===== src/rtl/tlut_result_serializer.sv =====
// tlut_result_serializer
//   Captures one DIM-wide result vector from the TLUT multiplier array and
//   streams it out one element per cycle, element 0 first. A new vector can
//   be captured on the same cycle the last element of the current one is
//   accepted, so back-to-back vectors drain with no bubble.
//
//   Optional: define TLUT_SER_VEC_CNT_EN to add a 16-bit completed-vector
//   counter on port vec_cnt.
//
// Ports
//   clk, rst_n      clock, async active-low reset
//   in_valid/ready  result vector handshake from the array
//   in_data         DIM x WIDTH result vector
//   out_valid/ready element handshake to writeback
//   out_data        current element
//   out_idx         index of current element in its vector
//   out_last        current element is element DIM-1
//   vec_cnt         completed vectors (TLUT_SER_VEC_CNT_EN only)

`ifndef DIM_A
`define DIM_A 4
`endif

module tlut_result_serializer #(
  parameter int DIM   = `DIM_A,
  parameter int WIDTH = 16,
  parameter int IDXW  = $clog2(DIM)
) (
  input  logic                       clk,
  input  logic                       rst_n,
  input  logic                       in_valid,
  output logic                       in_ready,
  input  logic [DIM-1:0][WIDTH-1:0]  in_data,
  output logic                       out_valid,
  input  logic                       out_ready,
  output logic [WIDTH-1:0]           out_data,
  output logic [IDXW-1:0]            out_idx,
  output logic                       out_last
`ifdef TLUT_SER_VEC_CNT_EN
  ,
  output logic [15:0]                vec_cnt
`endif
);

  typedef enum logic {IDLE = 1'b0, DRAIN = 1'b1} state_t;

  localparam logic [IDXW-1:0] IDX_LAST = IDXW'(DIM - 1);

  state_t                      state_q, state_d;
  logic [DIM-1:0][WIDTH-1:0]   cap_q, cap_d;
  logic [IDXW-1:0]             idx_q, idx_d;
  logic                        in_xfer, out_xfer;

  // Outputs come straight from registered state; only in_ready looks at
  // out_ready, and only on the last element (the no-bubble handoff).
  assign out_valid = (state_q == DRAIN);
  assign out_data  = cap_q[idx_q];
  assign out_idx   = idx_q;
  assign out_last  = (state_q == DRAIN) && (idx_q == IDX_LAST);
  assign in_ready  = (state_q == IDLE) || (out_last && out_ready);

  assign in_xfer  = in_valid && in_ready;
  assign out_xfer = out_valid && out_ready;

  always_ff @(posedge clk or negedge rst_n) begin
    if (!rst_n) begin
      state_q <= IDLE;
      cap_q   <= '0;
      idx_q   <= '0;
    end else begin
      state_q <= state_d;
      cap_q   <= cap_d;
      idx_q   <= idx_d;
    end
  end

  always_comb begin
    state_d = state_q;
    cap_d   = cap_q;
    idx_d   = idx_q;
    case (state_q)
      IDLE: begin
        if (in_xfer) begin
          cap_d   = in_data;
          idx_d   = '0;
          state_d = DRAIN;
        end
      end
      DRAIN: begin
        if (out_xfer) begin
          if (!out_last) begin
            // Increment only below DIM-1, so idx wraps explicitly even
            // when DIM is not a power of two.
            idx_d = idx_q + IDXW'(1);
          end else if (in_xfer) begin
            cap_d = in_data;
            idx_d = '0;
          end else begin
            idx_d   = '0;
            state_d = IDLE;
          end
        end
      end
      default: begin
        state_d = IDLE;
        idx_d   = '0;
      end
    endcase
  end

`ifdef TLUT_SER_VEC_CNT_EN
  logic [15:0] vec_cnt_q;

  always_ff @(posedge clk or negedge rst_n) begin
    if (!rst_n)                   vec_cnt_q <= '0;
    else if (out_xfer && out_last) vec_cnt_q <= vec_cnt_q + 16'd1;
  end

  assign vec_cnt = vec_cnt_q;
`endif

endmodule


===== config.mk =====
export PLATFORM = asap7
export DESIGN_NAME = tlut_result_serializer
export DESIGN_NICKNAME = d
export VERILOG_FILES = /design/src/rtl/tlut_result_serializer.sv
export SDC_FILE = /design/constraint.sdc
export NUM_CORES = 1
export LEC_CHECK = 0
export ABC_AREA = 1
export BUFFER_PORTS_ARGS = -buffer_cell BUFx2_ASAP7_75t_R
export CORE_UTILIZATION = 56
export CORNER = BC
export DETAILED_ROUTE_END_ITERATION = 8
export PLACE_DENSITY_LB_ADDON = 0.05
export REMOVE_ABC_BUFFERS = 1
export SLEW_MARGIN = 40
export SYNTH_ARGS = -nofsm -noshare
export SYNTH_HDL_FRONTEND = slang
export SYNTH_SLANG_ARGS = --single-unit
export TNS_END_PERCENT = 50

===== constraint.sdc =====
# times in ps, capacitances in fF
create_clock -name clk -period 199 [get_ports clk]
set_clock_uncertainty 10 [all_clocks]
set_input_delay 29.85 -clock clk [delete_from_list [all_inputs] [get_ports clk]]
set_output_delay 29.85 -clock clk [all_outputs]
set_load 2 [all_outputs]

==> reports/metrics.cfg, run 1 <==
[logic_synthesis]
syn_area_um2=57.4
synth_top_cells_by_count=132 x INVx1, 131 x OAI21x1, 67 x DFFASRHQNx1
syn_avg_cell_area_um2=0.131
yosysUniqueCellTypes=17
synth.most_common_cell=INVx1
netlist.area_leader.share=0.442
synth-main-ff-cell=DFFASRHQNx1
syn_inst=437
ys_seq_elements=67
ys.warnings.count=1
yosysTopAreaCell=DFFASRHQNx1
synth-seq-area-share=0.442
ys_async_sr_fraction=1.00
synthTopCellsByArea=DFFASRHQNx1 44%, OAI21x1 27%, INVx1 10%

[cells_and_area]
fillers=487
area_growth_pct=41.7
nNetsFinal=805
utilization=0.807
drive_gt1_frac=0.368
final_cells=816
insertedDiodeCount=0

[die]
coreArea_um2=101
die-area_um2=147
die_h_um=12.1
rows=37
ios=89
die_width_um=12.1
start_util=0.569

[global_routing]
grt_max_degree=33
grt_pass1_vias=4825
grt.total_usage=0.109
grt-ovfl-total=0
grt_pass1_wl_mm=2.11

[sta]
setup_viol=18
fmax_mhz=4320
drv_slew=0
slew_headroom=0.775
rsz0062_at_grt=true
fin_hold_ws_ps=6.20
period_share=1.16
max_slew.worst_pin.slew_ps=71.9
period_needed_ps=232
hold_viol=0
worst_slack_ps=-32.6

[placed_design]
dp_cells=661
hpwlAfterDp_um=786
dp_slack_ps=11.8
gp_congestion=0.540
port_buffers=88

[drt]
via_per_inst=5.84
routedWlPerCell_um=1.52
final_antenna_net_count=0
m2_length_um=400
routed.top_layer=M5
vias=4762
dr_wl_m3_um=637
drt_drc_violations_left=0
wl_m4_um=148
wirelength_mm=1.24
drt_iter0_drc=82
firstDrtPassIters=4

[min_path]
min_path_type=primary input to flip-flop
holdPathStages=5
hp-start=in_data[0]
hold_path_end=cap_q[0]

[clocking]
cts_tree=done
clock-sinks=67
cts_buffers=9
cts_max_level=3
clk_pin_slew_worst_paths_ps=24
clockRootBuffer=BUFx2
ctsLongestPathBuffers=2
clk_latency_ps=46

[power_and_ir_drop]
ir_drop_uv=14500
pwr-share-seq=0.295
leakagePower_nw=36.7
switchingPower_mw=1.30
clkPwrFrac=0.118
power_switching_share=0.418
p_comb_frac=0.586
p_int_mw=1.81
powerDensity_nw_per_um2=38100

[critical_path]
crit_required_ps=159
reg2reg_slack_ps=2
cp-start-kind=flip-flop
cp_max_fo=5
reg2reg_from=out_idx[0]
endpoint_kind=output port
crit_chain=BUFx6f, BUFx6f, AO21x1, AO21x1, NAND2x1, BUFx3
max_stage_delay_ps=54
criticalPathCategory=flip-flop to output port
reg2reg_depth=8
r2r-end=cap_q[29]
cp_slowest_cell=DFFASRHQNx1
worst_ep_arrival_time_ps=192

[flow_run]
maxCapViolations=0

[outcome]
status=finished, violations left
violations=negative setup slack

-- cells in the final DEF, fill, tap and decap left out --
cell         Yosys  final
INVx1          132    131
AO21x1          33     33
BUFx8            0      4
DFFASRHQNx1     67     67
NAND2x1         17     17
OAI21x1        131    131
INVx2            2      3
AND2x4           0      1
BUFx6f          13     19
NOR2x2           1      1
BUFx4f           1      1
BUFx3            2     29
BUFx2           13    214
BUFx12           0      1
AOI22x1         16     16
TIEHIx1          1     67
NOR3x1           1      1
NOR2x1           4      4
AOI21x1          2      2
-- cell families after synthesis --
family / share of synthesized area
simple gates: 0.0388
compound gates: 0.361
buf+inv: 0.157
other cells: 0.000762
flops: 0.442
-- worst max-delay path, delay by kind of cell (launching register included) --
kind                   cells  cell delay [ps]
AO/OA/AOI/OAI              2               33
buffers and inverters      3               48
flip-flops                 1               54
AND/OR/NAND/NOR            1               10
-- timing repair --
item,4_1_cts,5_1_grt
endpoints found under the hold margin,85,0
gates resized for setup,30,4
cloned,0,0
endpoints found under the setup margin,20,33
pin swaps,13,4
hold buffers,132,0
setup buffers,5,2
-- power by group through the flow --
stage / clock network [mW] / logic [mW] / registers (mW)
after floorplan: 0 / 1.24 / 0.949
after global placement: 0 / 1.60 / 0.932
after CTS: 0.372 / 1.80 / 0.916
after detailed placement: 0 / 1.62 / 0.935
final: 0.368 / 1.82 / 0.916
after global routing: 0.387 / 1.91 / 0.928
-- metrics by stage --
step | power (mW) | area [µm²] | setup TNS [ps]
2_1_floorplan | 2.19 | 57.2 | -14980
3_5_place_dp | 2.55 | 68.5 | 0
6_report | 3.10 | 81.4 | -526
4_1_cts | 3.08 | 81.0 | -526
3_3_place_gp | 2.53 | 68.5 | 0
5_1_grt | 3.22 | 81.4 | -657
-- routing by layer --
metal | GRT usage | vias to the layer above
M7 | 0 | -
M2 | 0.238 | 2521
M4 | 0.0290 | 57
M5 | 0.0409 | 0
M6 | 0 | 0
M1 | - | 1882
M3 | 0.228 | 302
-- how the worst max path moves through the flow --
stage	cells past startpoint	to	from	slack [ps]
4_1_cts	6	out_data[14]	out_idx[0]	-31
3_3_place_gp	6	out_data[3]	out_idx[1]	13
5_1_grt	6	out_data[14]	out_idx[0]	-39
2_1_floorplan	4	out_valid	out_idx[0]	-215
3_5_place_dp	6	out_data[3]	out_idx[1]	12
6_report	6	out_data[14]	out_idx[0]	-33
-- state kept, by name, indices dropped and copies added (netlist names) --
signal,count
out_valid,1
out_idx,2
cap_q,64
-- final cells by class --
cell class	instances	area [µm²]	share of cell area
flip-flops and latches	67	25.4	0.312
multi-input cells	206	23.0	0.283
repair buffers	252	20.2	0.249
inverters	134	5.90	0.0726
tie cells	67	2.93	0.0360
well taps	74	2.16	0.0265
clock buffers	16	1.74	0.0213
No activity file was read; power rests on OpenSTA's default activity.
==> run 2, diff against run 1 <==
--- a/config.mk
+++ b/config.mk
@@ -9,6 +9,7 @@
 export BUFFER_PORTS_ARGS = -buffer_cell BUFx2_ASAP7_75t_R
 export CORE_UTILIZATION = 56
 export CORNER = BC
+export CTS_BUF_LIST = BUFx16f_ASAP7_75t_R
 export DETAILED_ROUTE_END_ITERATION = 8
 export PLACE_DENSITY_LB_ADDON = 0.05
 export REMOVE_ABC_BUFFERS = 1
==> run 2 against run 1 <==
Against the previous run:
- worst setup slack better by 16 ps
- die area unchanged
- highest routed layer unchanged
- clock power up 75%
- utilization down 3.4 points
- the flow still finishes with violations (negative setup slack)
- global-route usage down 0.66 points
- cell count down 8.3%
- sequential share of layout area up 1.4 points
==> reports/metrics.cfg, run 2 (synthesis results as in run 1) <==
[outcome]
status=finished, violations left  ; unchanged
violations=negative setup slack  ; unchanged

[power_and_ir_drop]
power_switching_share=0.401  ; was 0.418
p_comb_frac=0.531  ; was 0.586
powerDensity_nw_per_um2=42900  ; was 38100 nW/µm²
leakagePower_nw=35.6  ; was 36.7 nW
pwr-share-seq=0.276  ; was 0.295
switchingPower_mw=1.34  ; was 1.30 mW
p_int_mw=2.01  ; was 1.81 mW
clkPwrFrac=0.193  ; was 0.118
ir_drop_uv=16300  ; was 14500 µV

[critical_path]
cp-startpoint=out_idx[0]  ; unchanged
worst-path-buf-inv=3  ; unchanged
worst_ep_arrival_time_ps=176  ; was 192 ps
criticalPathCategory=flip-flop to output port  ; unchanged
cp-start-kind=flip-flop  ; unchanged
cp_max_fo=7  ; was 5
crit_required_ps=159  ; about the same
reg2reg_from=out_idx[0]  ; unchanged
cp_slowest_cell=DFFASRHQNx1  ; unchanged
endpoint_kind=output port  ; unchanged
cp_top_family=flip-flops  ; unchanged
max_stage_delay_ps=50  ; was 54 ps
crit_chain=BUFx6f, BUFx6f, AO21x1, AO21x1, NAND2x1, BUFx3  ; unchanged

[cells_and_area]
area_growth_pct=35.8  ; was 41.7%
final_cell_area_um2=78.0  ; was 81.4 µm²
nNetsFinal=737  ; was 805
largest_reg_flops=64  ; unchanged
largest_register=cap_q  ; unchanged
drive_gt1_frac=0.304  ; was 0.368
mostFrequentLayoutCell=BUFx2  ; unchanged
layout_common_cells=138 x BUFx2, 132 x INVx1, 131 x OAI21x1  ; was 214 x BUFx2, 131 x INVx1, 131 x OAI21x1
insertedDiodeCount=0  ; unchanged
utilization=0.773  ; was 0.807

[drt]
firstDrtPassIters=3  ; was 4
drt_drc_violations_left=0  ; unchanged
drt_iter0_drc=104  ; was 82
via_per_inst=5.84  ; about the same
wl_m4_um=129  ; was 148 µm
routed.top_layer=M5  ; unchanged
dr_wl_m3_um=591  ; was 637 µm
m2_length_um=387  ; was 400 µm
routedWlPerCell_um=1.54  ; was 1.52 µm
wirelength_mm=1.15  ; was 1.24 mm
vias=4367  ; was 4762
final_antenna_net_count=0  ; unchanged

[clocking]
clockRootBuffer=BUFx16f  ; was BUFx2
clock-sinks=67  ; unchanged
ctsLongestPathBuffers=2  ; unchanged
cts_max_level=3  ; unchanged
clk_pin_slew_worst_paths_ps=8  ; was 24 ps
cts_tree=done  ; unchanged
clk_latency_ps=37  ; was 46 ps
cts_buffers=9  ; unchanged

[sta]
period_needed_ps=216  ; was 232 ps
hold_viol=0  ; unchanged
drv_slew=0  ; unchanged
worst_slack_ps=-16.7  ; was -32.6 ps
slew_headroom=0.728  ; was 0.775
rsz0062_at_grt=true  ; unchanged
period_share=1.08  ; was 1.16
setup_viol=18  ; unchanged
fin_hold_ws_ps=1.68  ; was 6.20 ps
max_slew.worst_pin.slew_ps=87.2  ; was 71.9 ps
fmax_mhz=4640  ; was 4320 MHz

[global_routing]
grt_pass1_vias=4445  ; was 4825
grt.total_usage=0.103  ; was 0.109
grt_pass1_wl_mm=1.98  ; was 2.11 mm
grt-ovfl-total=0  ; unchanged
grt_max_degree=33  ; unchanged

[die]
ios=89  ; unchanged
coreArea_um2=101  ; unchanged
rows=37  ; unchanged
die_h_um=12.1  ; unchanged
die-area_um2=147  ; unchanged
die_width_um=12.1  ; unchanged
start_util=0.569  ; unchanged

[placed_design]
hpwlAfterDp_um=786  ; unchanged
dpl_cell_area_um2=68.5  ; unchanged
gp_congestion=0.540  ; unchanged
port_buffers=88  ; unchanged

[min_path]
min_path_type=primary input to asynchronous set/reset pin  ; was primary input to flip-flop

[flow_run]
maxCapViolations=0  ; unchanged

==> run 2: cell types whose count changed in the layout (fill, tap and decap cells not counted), sizes merged <==
cell  delta
BUF     -75
INV      +7
==> run 2: through the flow <==
step | power [mW] | setup TNS, ps | cells | setup slack [ps]
after CTS | 3.36 | -247 | 748 | -15.9
after detailed placement | 2.55 | 0 | 661 | 11.8
final | 3.35 | -265 | 748 | -16.7
after global routing | 3.47 | -348 | 748 | -22.8
after global placement | 2.53 | 0 | 661 | 13.4
after floorplan | 2.19 | -14980 | 474 | -215
==> run 2: cell type report <==
class / count / area (µm²)
flip-flops and latches: 67 / 25.4
multi-input cells: 206 / 23.1
fillers: 534 / 22.9
repair buffers: 184 / 15.2
inverters: 134 / 5.92
tie cells: 67 / 2.93
clock buffers: 9 / 2.89
well taps: 74 / 2.16
clock inverters: 7 / 0.379
==> run 2: worst reg2reg max path, stage by stage (launching register included) <==
cell and delay (ps):
DFFASRHQNx1 49, BUFx6f 18, NOR2x2 12, AOI21x1 15, BUFx3 17, BUFx3 15, BUFx6f 18, OAI21x1 15
OAI21x1 7
==> run 2: timing repair <==
item / 4_1_cts / 5_1_grt
gates resized for setup: 34 / 0
setup buffers: 5 / 0
endpoints found under the hold margin: 83 / 0
gates cloned: 1 / 0
endpoints found under the setup margin: 18 / 18
pin swaps: 13 / 4
hold buffers: 65 / 0
==> run 2: final timing paths <==
kind | to | cells past startpoint | slack [ps]
setup / recovery | out_data[14] | 6 | -17
hold / removal | cap_q[43] | 2 | 2
setup reg to reg | cap_q[58] | 8 | 6
hold reg to reg | cap_q[23] | 3 | 35
max in group asynchronous | cap_q[29] | 3 | 111
min in group clk | cap_q[15] | 4 | 5
==> run 2: power by group through the flow <==
stage,Clock (mW),Combinational (mW),Sequential (mW)
after floorplan,0,1.24,0.949
after global placement,0,1.60,0.932
after detailed placement,0,1.62,0.935
after CTS,0.648,1.78,0.926
after global routing,0.666,1.87,0.937
final,0.645,1.78,0.925
==> run 2: per-layer routing <==
| metal | track usage | vias up |
|---|---|---|
| M7 | 0 | - |
| M5 | 0.0361 | 0 |
| M2 | 0.232 | 2262 |
| M3 | 0.211 | 300 |
| M4 | 0.0242 | 59 |
| M6 | 0 | 0 |
| M1 | - | 1746 |
